--- src/rtl/lsu_arb_pkg.sv ---
// Shared types for the LSU port arbiter.
// Holds the sequencer state encoding and master id type.
package lsu_arb_pkg;

  typedef enum logic [1:0] {
    IDLE,
    ACCESS,
    WAIT,
    RESP
  } state_e;

  typedef logic mid_t;

  localparam mid_t M0 = 1'b0;
  localparam mid_t M1 = 1'b1;

  localparam int LAT_W = 3;

  function automatic mid_t other_mid(input mid_t m);
    return ~m;
  endfunction

endpackage

--- src/rtl/rr_arbiter2.sv ---
// Two-input round-robin selector.
// Pointer favours the master that did not win last time.
module rr_arbiter2
  import lsu_arb_pkg::*;
(
  input  logic       clk,
  input  logic       reset_n,
  input  logic [1:0] req,
  input  logic       update,
  output mid_t       winner,
  output logic       any_req
);

  mid_t ptr_q;

  // pick the sole requester, or the favoured one on a tie
  always_comb begin
    any_req = |req;
    winner  = M0;
    unique case (1'b1)
      (req == 2'b11): winner = ptr_q;
      (req == 2'b10): winner = M1;
      default:        winner = M0;
    endcase
  end

  // after a grant the loser becomes favoured
  always_ff @(posedge clk or posedge reset_n) begin
    if (reset_n) begin
      ptr_q <= M0;
    end else if (update && any_req) begin
      ptr_q <= other_mid(winner);
    end
  end

endmodule

--- src/rtl/lsu_arbiter.sv ---
// Arbiter/sequencer in front of the LSU load/store port.
// One transaction at a time: grant, access, wait latency, respond.
module lsu_arbiter
  import lsu_arb_pkg::*;
#(
  parameter int RD_LATENCY = 1,
  parameter int ADDR_W     = 16
) (
  input  logic              clk,
  input  logic              reset_n,
  input  logic              m0_req,
  input  logic              m0_we,
  input  logic [ADDR_W-1:0] m0_addr,
  input  logic [31:0]       m0_wdata,
  input  logic [2:0]        m0_funct3,
  output logic              m0_gnt,
  output logic              m0_rvalid,
  output logic [31:0]       m0_rdata,
  input  logic              m1_req,
  input  logic              m1_we,
  input  logic [ADDR_W-1:0] m1_addr,
  input  logic [31:0]       m1_wdata,
  input  logic [2:0]        m1_funct3,
  output logic              m1_gnt,
  output logic              m1_rvalid,
  output logic [31:0]       m1_rdata,
  output logic [ADDR_W-1:0] lsu_addr,
  output logic [31:0]       lsu_st_data,
  output logic              lsu_wren,
  output logic [2:0]        lsu_funct3,
  input  logic [31:0]       lsu_ld_data,
  output logic              busy
);

  if (RD_LATENCY < 1 || RD_LATENCY > 7) begin : g_bad_lat
    $error("lsu_arbiter: RD_LATENCY must be 1..7");
  end

  localparam logic [LAT_W-1:0] LAT_LOAD = LAT_W'(RD_LATENCY - 1);

  state_e            state_q, state_d;
  mid_t              id_q, id_d;
  logic              we_q, we_d;
  logic [LAT_W-1:0]  cnt_q, cnt_d;

  logic [ADDR_W-1:0] addr_d;
  logic [31:0]       st_d;
  logic [2:0]        f3_d;
  logic              wren_d;
  logic              gnt0_d, gnt1_d;
  logic              rv0_d, rv1_d;
  logic [31:0]       rd0_d, rd1_d;
  logic              busy_d;

  mid_t              winner;
  logic              any_req;
  logic              upd;

  logic              sel_we;
  logic [ADDR_W-1:0] sel_addr;
  logic [31:0]       sel_wdata;
  logic [2:0]        sel_f3;

  rr_arbiter2 u_rr (
    .clk     (clk),
    .reset_n (reset_n),
    .req     ({m1_req, m0_req}),
    .update  (upd),
    .winner  (winner),
    .any_req (any_req)
  );

  // winner payload mux
  always_comb begin
    sel_we    = m0_we;
    sel_addr  = m0_addr;
    sel_wdata = m0_wdata;
    sel_f3    = m0_funct3;
    if (winner == M1) begin
      sel_we    = m1_we;
      sel_addr  = m1_addr;
      sel_wdata = m1_wdata;
      sel_f3    = m1_funct3;
    end
  end

  // next-state and next-output logic
  always_comb begin
    state_d = state_q;
    id_d    = id_q;
    we_d    = we_q;
    cnt_d   = cnt_q;
    addr_d  = lsu_addr;
    st_d    = lsu_st_data;
    f3_d    = lsu_funct3;
    wren_d  = 1'b0;
    gnt0_d  = 1'b0;
    gnt1_d  = 1'b0;
    rv0_d   = 1'b0;
    rv1_d   = 1'b0;
    rd0_d   = m0_rdata;
    rd1_d   = m1_rdata;
    upd     = 1'b0;
    unique case (state_q)
      IDLE: begin
        if (any_req) begin
          upd     = 1'b1;
          id_d    = winner;
          we_d    = sel_we;
          addr_d  = sel_addr;
          st_d    = sel_wdata;
          f3_d    = sel_f3;
          wren_d  = sel_we;
          gnt0_d  = (winner == M0);
          gnt1_d  = (winner == M1);
          state_d = ACCESS;
        end
      end
      ACCESS: begin
        cnt_d   = LAT_LOAD;
        state_d = WAIT;
      end
      WAIT: begin
        if (cnt_q == '0) begin
          state_d = RESP;
          if (id_q == M0) begin
            rv0_d = 1'b1;
            rd0_d = we_q ? 32'h0 : lsu_ld_data;
          end else begin
            rv1_d = 1'b1;
            rd1_d = we_q ? 32'h0 : lsu_ld_data;
          end
        end else begin
          cnt_d = cnt_q - LAT_W'(1);
        end
      end
      RESP: begin
        state_d = IDLE;
      end
      default: begin
        state_d = IDLE;
      end
    endcase
    busy_d = (state_d != IDLE);
  end

  // state and registered outputs
  always_ff @(posedge clk or posedge reset_n) begin
    if (reset_n) begin
      state_q     <= IDLE;
      id_q        <= M0;
      we_q        <= 1'b0;
      cnt_q       <= '0;
      lsu_addr    <= '0;
      lsu_st_data <= '0;
      lsu_funct3  <= '0;
      lsu_wren    <= 1'b0;
      m0_gnt      <= 1'b0;
      m1_gnt      <= 1'b0;
      m0_rvalid   <= 1'b0;
      m1_rvalid   <= 1'b0;
      m0_rdata    <= '0;
      m1_rdata    <= '0;
      busy        <= 1'b0;
    end else begin
      state_q     <= state_d;
      id_q        <= id_d;
      we_q        <= we_d;
      cnt_q       <= cnt_d;
      lsu_addr    <= addr_d;
      lsu_st_data <= st_d;
      lsu_funct3  <= f3_d;
      lsu_wren    <= wren_d;
      m0_gnt      <= gnt0_d;
      m1_gnt      <= gnt1_d;
      m0_rvalid   <= rv0_d;
      m1_rvalid   <= rv1_d;
      m0_rdata    <= rd0_d;
      m1_rdata    <= rd1_d;
      busy        <= busy_d;
    end
  end

endmodule

--- config.mk ---
export PLATFORM = ihp-sg13g2
export DESIGN_NAME = lsu_arbiter
export DESIGN_NICKNAME = d
export VERILOG_FILES = /design/src/rtl/lsu_arb_pkg.sv /design/src/rtl/rr_arbiter2.sv /design/src/rtl/lsu_arbiter.sv
export SDC_FILE = /design/constraint.sdc
export NUM_CORES = 1
export LEC_CHECK = 0
export BUFFER_PORTS_ARGS = -buffer_cell sg13g2_buf_2
export CAP_MARGIN = 20
export CORE_ASPECT_RATIO = 1.25
export CORE_MARGIN = 22
export CORE_UTILIZATION = 50
export CTS_BUF_LIST = sg13g2_buf_8 sg13g2_buf_16
export DETAILED_ROUTE_END_ITERATION = 8
export HOLD_SLACK_MARGIN = 0.08
export PLACE_DENSITY = 0.79
export SYNTH_ARGS = -nofsm -noshare
export SYNTH_HDL_FRONTEND = slang
export SYNTH_SLANG_ARGS = --single-unit
--- constraint.sdc ---
create_clock -name clk -period 4.3 [get_ports clk]
set_input_delay 0.86 -clock clk [delete_from_list [all_inputs] [get_ports clk]]
set_output_delay 0.86 -clock clk [all_outputs]
set_load 0.005 [all_outputs]
==> results, run 1 <==
- The flow ran to the end, but the final reports show violations.
- The checks that failed: fanout limit.
- Based on the critical path, the design can be clocked at up to 514 MHz.
- The y dimension of the die is 210 microns.
- The remaining max-slew budget at the tightest pin is 0.887.
- Dividing the final minimum period by the clock period gives 0.453.
- The first global-routing pass estimated 44.3 mm of wire.
- The most numerous cell type found on the critical path is buf_1.
- The first-pass detailed-route iteration total is 5.
- The final clock skew is 8.14 ps.
- The minimum setup slack among reg-to-reg paths is 2440 ps.
- The net count after synthesis is 678.
- For this run, the number of Yosys warnings is 1.
- The count of instances resized after the clock tree is built is 0.
- After detailed routing, the number of vias per cell comes to 6.43.
- The antenna diode count is 0.
- For this design the static power due to leakage is 561 nW.
- The worst register-to-register path ends at m0_rdata[7].
- Once the clock tree was built, the setup fixing pass inserted 0 buffers.
- The count of nets left with antenna violations once routing finished came out at 0.
- The count of buffering cells on the critical path with inverters included is 6.
- The tap cell count is 0.
- The clock latency on the worst-skew pair is 360 ps.
- For this block, the routed nets add up to 29.7 mm of wire.
- The transition time of the tightest slew-check pin is 284 ps.
- For this block, the initial DRC count from the detailed router was 348.
- The post-synthesis to final-layout area growth is 33.8%.
- The area of the placeable core is 21600 sq um.
- The critical path's top delay family is buffers and inverters.
- The initial utilization of the core area, before any placement, comes to 0.512.
- In the global route stage, overall resource usage came out at 0.105.
- The post-synthesis sequential area ratio is 0.571.
- Entering global routing, the biggest net connects 17 pins.
- After synthesis, the mean cell area works out to 20.6 sq um.
- For this design the total switching power over the nets is 1.36 mW.
- Internal power comes to 4.18 mW.
- The fraction of power consumed by the clock network is 0.277.
- The cell area after layout is 14800 sq um.
- Of the total power, the share spent switching nets is 0.245.
- The clock-pin slew on the worst setup and hold paths is 20 ps.
- Of the post-synthesis cell area, the dominant cell type holds 0.571.
- Clock tree synthesis found a total of 129 sinks.
- The worst reg2reg path startpoint is state_q[1].
- The H-tree generated during clock tree synthesis spans 5 levels.
- The number of rows created at floorplan is 43.
- The signal on the critical path passes through buf_2 -> buf_1 -> nand2b_1 -> buf_1 -> buf_1 -> buf_1 -> buf_1 -> nand4_1 -> nand3_1.
- The port buffer count is 260.
- STA classifies the critical path startpoint as an input pin.
- The power density normalized to cell area is 374 nW/um^2.
- Summing over every cut layer, the via total after detailed routing is 5670.
- The maximum vdd drop is 6210 uV.
- The worst-case hold path end point is lsu_funct3[0].
- The placement-stage cell area is 13300 sq um.
- The worst-case clock buffer depth is 3.
- The number of buffers added to fix hold violations after cts is 0.
- The total count of max-transition violations in the final report is 0.
- The die covers 37200 sq um.
- The sum of overflow across all layers after global routing is 0.
- The TritonCTS clock tree is done.
- In this run the most critical hold path is launched from lsu_funct3[0].
- The cell at the root of the clock tree is buf_8.
- The final-layout setup total negative slack is 0 ps.
- The minimum period implied by the final worst setup slack is 1950 ps.
- Summed over all nets, the half-perimeter wirelength after detailed placement is 24.1 mm.
- The critical path data arrival time is 2180 ps.
- The top fanout value on the critical path is 8.
- The count of unique library cells instantiated by Yosys is 27.
- Setup violations remaining at the end of the flow were counted as 0.
- The sort of element at the end of the critical path is a flop.
- The number of antenna violations at the first check in global routing is 0.
- The register bit count reported by yosys is 129.
- The number of violations of the max-capacitance limit is 0.
- The horizontal die dimension is 177 microns.
- At the placement stage, the worst setup path has a slack of 2020 ps.
- The worst path meets setup with 2350 ps of slack.
- The library cell with the largest summed area after synthesis is dfrbpq_1.
- The share of total power dissipated in combinational logic is 0.256.
- The synthesized netlist cell count is 538.
- Along the worst hold path, the cell count comes to 2.
- The final weighted congestion in routability-driven placement is 0.629.
- The highest cell delay on the worst timing path is 190 ps.
- The master of the slowest instance on the critical path is buf_1.
- The worst-case reg-to-reg path depth is 7.
- TritonCTS created 49 clock buffers.
- The remaining design rule violation count is 0.
- After synthesis, the cell types taking the most area are dfrbpq_1, mux2_1, nand4_1.
- The portion of total power attributed to sequential cells is 0.467.
- The number of placed I/O pins is 261.
- The final-stage net count is 1023.
- In the final layout, the share of cells above drive strength 1 is 0.357.
- The hold violation total from the final report is 0.
- The start-to-end type of the worst setup path is input pin to flop.
- The max-fanout violation count is 1.
- The critical path startpoint is m0_req.
- Dividing the detail-routed wire length by the instance count gives 33.7 microns.
- The required arrival time at the worst endpoint is 4540 ps.
- Setup repair after global routing left no endpoint under its margin.
- The number of global-route vias before repair is 5990.
- The path class of the lowest-slack min-delay path is flop to flop.
- The most used flip-flop cell after synthesis is dfrbpq_1.
- The mapped netlist covers 11100 sq um.
[worst reg2reg max path, stage delays in order, from the launching register on]
cell and delay (ps):
dfrbpq_1 250, nor2b_2 170, nand3_1 270, buf_1 220, buf_1 200, buf_1 210, buf_1 240, mux2_1 190
[power groups by stage]
stage               clock [mW]  combinational, mW  sequential [mW]
floorplan                    0              0.875             2.55
global placement             0               1.37             2.58
detailed placement           0               1.41             2.59
CTS                       1.54               1.42             2.59
global route              1.60               1.55             2.63
finish                    1.53               1.42             2.59
[metal layers]
| layer | global-route usage | wire (microns) | up-vias | part of all wire |
|---|---|---|---|---|
| Metal3 | 0.183 | 14800 | 178 | 0.50 |
| Metal2 | 0.241 | 14100 | 2701 | 0.47 |
| Metal1 | - | - | 2788 | - |
| Metal5 | 0 | 13 | - | 0.00044 |
| Metal4 | 0.00312 | 824 | 3 | 0.028 |
[cells in the mapped netlist, types with 5 or more instances]
| cell type | instances |
|---|---|
| dfrbpq_1 | 129 |
| nand4_1 | 94 |
| mux2_1 | 61 |
| o21ai_1 | 55 |
| nand3_1 | 49 |
| nor2b_1 | 33 |
| buf_1 | 21 |
| buf_2 | 21 |
| inv_1 | 11 |
| buf_4 | 9 |
| and2_1 | 7 |
| a22oi_1 | 6 |
| a221oi_1 | 5 |
| buf_16 | 5 |
| buf_8 | 5 |
| nand2b_1 | 5 |
[kinds of logic (layout without fill, tap and decap cells)]
kind of cell / Yosys count / after routing / synth area share
compound gates: 69 / 69 / 0.0610
buf+inv: 72 / 416 / 0.0794
flops: 129 / 129 / 0.571
mux: 64 / 64 / 0.105
simple gates: 204 / 204 / 0.183
[through the flow]
stage	util	hold slack, ps	power, mW	instances
after floorplan	-	281	3.43	538
after global placement	0.615	292	3.95	832
after detailed placement	0.615	297	4.00	832
after CTS	0.685	304	5.55	882
after global routing	0.685	320	5.78	882
final	0.685	303	5.54	882
[area by class of cell]
class                   instances  area, sq um
clock buffers                  49         1500
fillers                       938         6810
multi-input cells             337         3870
inverters                      11         59.9
repair buffers                355         3050
clock inverters                 1         5.44
flip-flops and latches        129         6320
[worst max-delay path by stage]
stage	to	cells after the start
final	lsu_st_data[6]	9
after global routing	lsu_st_data[6]	9
after CTS	lsu_st_data[6]	9
after detailed placement	lsu_st_data[6]	9
after global placement	lsu_st_data[2]	9
after floorplan	busy	1
[placed cells by master, fill, tap and decap left out, drive strengths merged, types with 4 or more instances in the layout]
cell      n
a221oi    5
mux2     64
nand2     4
dfrbpq  129
nand2b    5
nand3    49
a22oi     6
nor2b    34
nand4    94
and2      7
inv      12
o21ai    55
buf     404
nor2      5
[flip-flops by register name, indices dropped and copies added, names as in the netlist]
register,count
state_q,2
u_rr.ptr_q,1
lsu_funct3,3
m1_rvalid,1
we_q,1
m0_rdata,32
cnt_q,3
m0_gnt,1
lsu_wren,1
m1_gnt,1
m1_rdata,32
busy,1
lsu_st_data,32
id_q,1
m0_rvalid,1
lsu_addr,16
No activity file was read; power rests on OpenSTA's default activity.
==> run 2, diff against run 1 <==
Settings changed: CORE_UTILIZATION 50 to 45, PLACE_DENSITY 0.79 to 0.75.
Clock period 4.3 ns to 1.6 ns, I/O delays scaled along.
==> results, run 2 (synthesis gave the netlist of run 1 again) <==
- The number of nets still failing antenna checks after routing is 0 (unchanged).
- The share of final-layout standard cells stronger than drive strength 1 is 0.367 (+0.0100).
- The wire length of the first global-routing pass came to 43.9 mm (-0.78%).
- The library cells used most frequently in the layout, excluding fill and tap cells, are buf_2, dfrbpq_1, buf_1, nand4_1, mux2_1.
- The routed wirelength normalized by instance count was 32.2 microns (-4.4%).
- The port buffer count came to 260 (unchanged).
- The post-route non-filler standard cell count is 907 (+2.8%).
- The max-fanout violation count came to 1 (unchanged).
- The final clock skew was 8.16 ps (+0.0274 ps).
- The power density normalized to cell area is 991 nW/um^2 (+170%).
- The endpoint identified for the worst register-to-register timing path is m1_rdata[5].
- The remaining design rule violation count is 0 (unchanged).
- The number of rows created at floorplan is 46 (+7.0%).
- The hold violation total from the final report was 0 (unchanged).
- The number of sinks handled by clock tree synthesis is 129 (unchanged).
- The area of the placeable core came to 24400 sq um (+13%).
- The setup slack of the critical path after layout came to 273 ps (-2080 ps).
- Derived from the worst setup path, the maximum achievable clock frequency is 754 MHz.
- Clock tree synthesis selected as its root buffer the cell buf_8.
- Counting I/O delays and the setup requirement, the final critical path takes 1330 ps.
- The minimum setup slack among reg-to-reg paths is 270 ps (-2170 ps).
- The worst slack at placement was 260 ps (-1760 ps).
- The required arrival time at the worst endpoint is 1840 ps (-2700 ps).
- The top fanout value on the critical path is 8 (unchanged).
- The number of antenna violations at the first check in global routing was 0 (unchanged).
- The first-pass detailed-route iteration total is 4 (-1).
- The total power consumption of the routed design is 15.0 mW (+170%).
- The most common cell after layout, fill and taps aside is buf_2.
- The number of cells after detailed placement was 857 (+3.0%).
- The total global-route track usage is 0.0962 (-0.00917).
- The final-layout setup total negative slack was 0 ps (unchanged).
- The via count normalized by instance count is 6.18 (-3.9%).
- The number of buffers added to fix hold violations after cts was 0 (unchanged).
- The TritonCTS clock tree is done.
- The path class of the lowest-slack min-delay path is input pin to flop.
- The worst register-to-register path begins at state_q[1].
- The placement-stage cell area is 13600 sq um (+2.3%).
- The antenna diode count is 0 (unchanged).
- The maximum vdd drop was 10900 uV (+76%).
- The tap cell count is 0 (unchanged).
- The origin of the worst min-delay path is m0_wdata[31].
- The clock-pin slew on the worst setup and hold paths is 20 ps (about the same).
- The number of buffers created by CTS is 49 (unchanged).
- The count of final setup violators is 0 (unchanged).
- The total of fill cells in the finished design is 1171 (+25%).
- The remaining max-slew budget at the tightest pin came to 0.894 (+0.00715).
- The pin count of the biggest net entering global routing is 17 (unchanged).
- STA classifies the critical path startpoint as a flop.
- The leakage power figure came to 715 nW (+27%).
- The multi-input combinational cell area was 3870 sq um (unchanged).
- The via count of the routed design is 5606 (-1.1%).
- The worst-case reg-to-reg path depth is 4 (-3).
- The post-route clock period utilization is 0.829.
- The storage element area is 6320 sq um (unchanged).
- The critical path startpoint is state_q[1].
- The worst setup path is of the flop to flop kind.
- The number of violations of the max-capacitance limit is 0 (unchanged).
- The wire length reported by the detailed router is 29.2 mm (-1.7%).
- Setup repair after global routing left no endpoint under its margin.
- The checks that failed: fanout limit.
- The flow ran to the end, but the final reports show violations.
- The count of instances resized after the clock tree is built is 0 (unchanged).
- The cell area after layout came to 15100 sq um (+2.1%).
- The level count of the clock H-tree is 5 (unchanged).
- The horizontal die dimension is 184 microns (+4.1%).
- The total count of max-transition violations in the final report is 0 (unchanged).
- The detailed router's first-iteration violation count is 310 (-11%).
- The post-detailed-placement half-perimeter wirelength is 24.0 mm (about the same).
- The clock latency on the worst-skew pair is 360 ps (about the same).
- The y dimension of the die is 219 microns (+4.3%).
- For hold timing, the worst endpoint is lsu_st_data[31].
- The worst-case clock buffer depth is 3 (unchanged).
- The final-stage net count is 1048 (+2.4%).
- The post-synthesis to final-layout area growth is 36.6%.
- The largest registers in the layout are lsu_st_data (32), m0_rdata (32), m1_rdata (32).
- The sort of element at the end of the critical path is a flop.
- The number of placed I/O pins is 261 (unchanged).
- The critical path data arrival time is 1560 ps (-620 ps).
- The worst hold path stage count is 3 (+1).
- The effective utilization at floorplan is 0.454 (-0.0580).
- The transition time of the tightest slew-check pin is 266 ps (-17.9 ps).
- The number of global-route vias before repair is 6048 (+0.97%).
- The number of setup buffers added after CTS is 0 (unchanged).
- The final weighted congestion in routability-driven placement is 0.637 (+1.3%).
- The sum of overflow across all layers after global routing came to 0 (unchanged).
- The area enclosed by the die boundary came to 40400 sq um (+8.5%).
==> run 2: cell types whose count changed in the layout (fill, tap and decap cells not counted) <==
| cell | delta |
|---|---|
| buf_2 | +10 |
| buf_1 | +8 |
| buf_8 | +6 |
| buf_4 | +1 |
| inv_1 | -1 |
| inv_4 | +1 |
==> run 2: report_power, final <==
part           switching, mW  internal, mW
clock network           1.17          2.96
registers              0.548          6.39
logic                   1.92          2.00
total                   3.64          11.3
==> run 2: worst max-delay path, cell delays in order (launching register included) <==
cell      delay, ps
dfrbpq_1        240
nor2b_2         170
and4_1          320
buf_1           260
mux2_1          210
==> run 2: how the worst max path moves through the flow <==
stage / slack [ps] / depth (start not counted) / endpoint
after global routing: 190 / 4 / m1_rdata[4]
after detailed placement: 260 / 4 / m1_rdata[5]
final: 270 / 4 / m1_rdata[5]
after global placement: 360 / 4 / m1_rdata[5]
after CTS: 280 / 4 / m1_rdata[4]
after floorplan: 510 / 1 / busy
==> run 2: layout make-up <==
cell class                      count  share of cell area
Sequential cell                   129               0.418
Inverter                           11             0.00432
Clock inverter                      1            0.000360
Timing Repair Buffer              380               0.222
Multi-Input combinational cell    337               0.256
Clock buffer                       49              0.0995
==> run 2: metal layers <==
| metal | wire length [microns] | GRT usage | up-vias | share of wire |
|---|---|---|---|---|
| Metal1 | - | - | 2832 | - |
| Metal2 | 14000 | 0.222 | 2620 | 0.48 |
| Metal3 | 14400 | 0.166 | 152 | 0.49 |
| Metal4 | 736 | 0.00222 | 2 | 0.025 |
| Metal5 | 2 | 0 | - | 0.000069 |
==> run 2: through the flow <==
| step | util | hold WS, ps |
|---|---|---|
| 2_1_floorplan | - | 281 |
| 3_3_place_gp | 0.558 | 289 |
| 3_5_place_dp | 0.558 | 298 |
| 4_1_cts | 0.620 | 131 |
| 5_1_grt | 0.620 | 139 |
| 6_report | 0.620 | 151 |
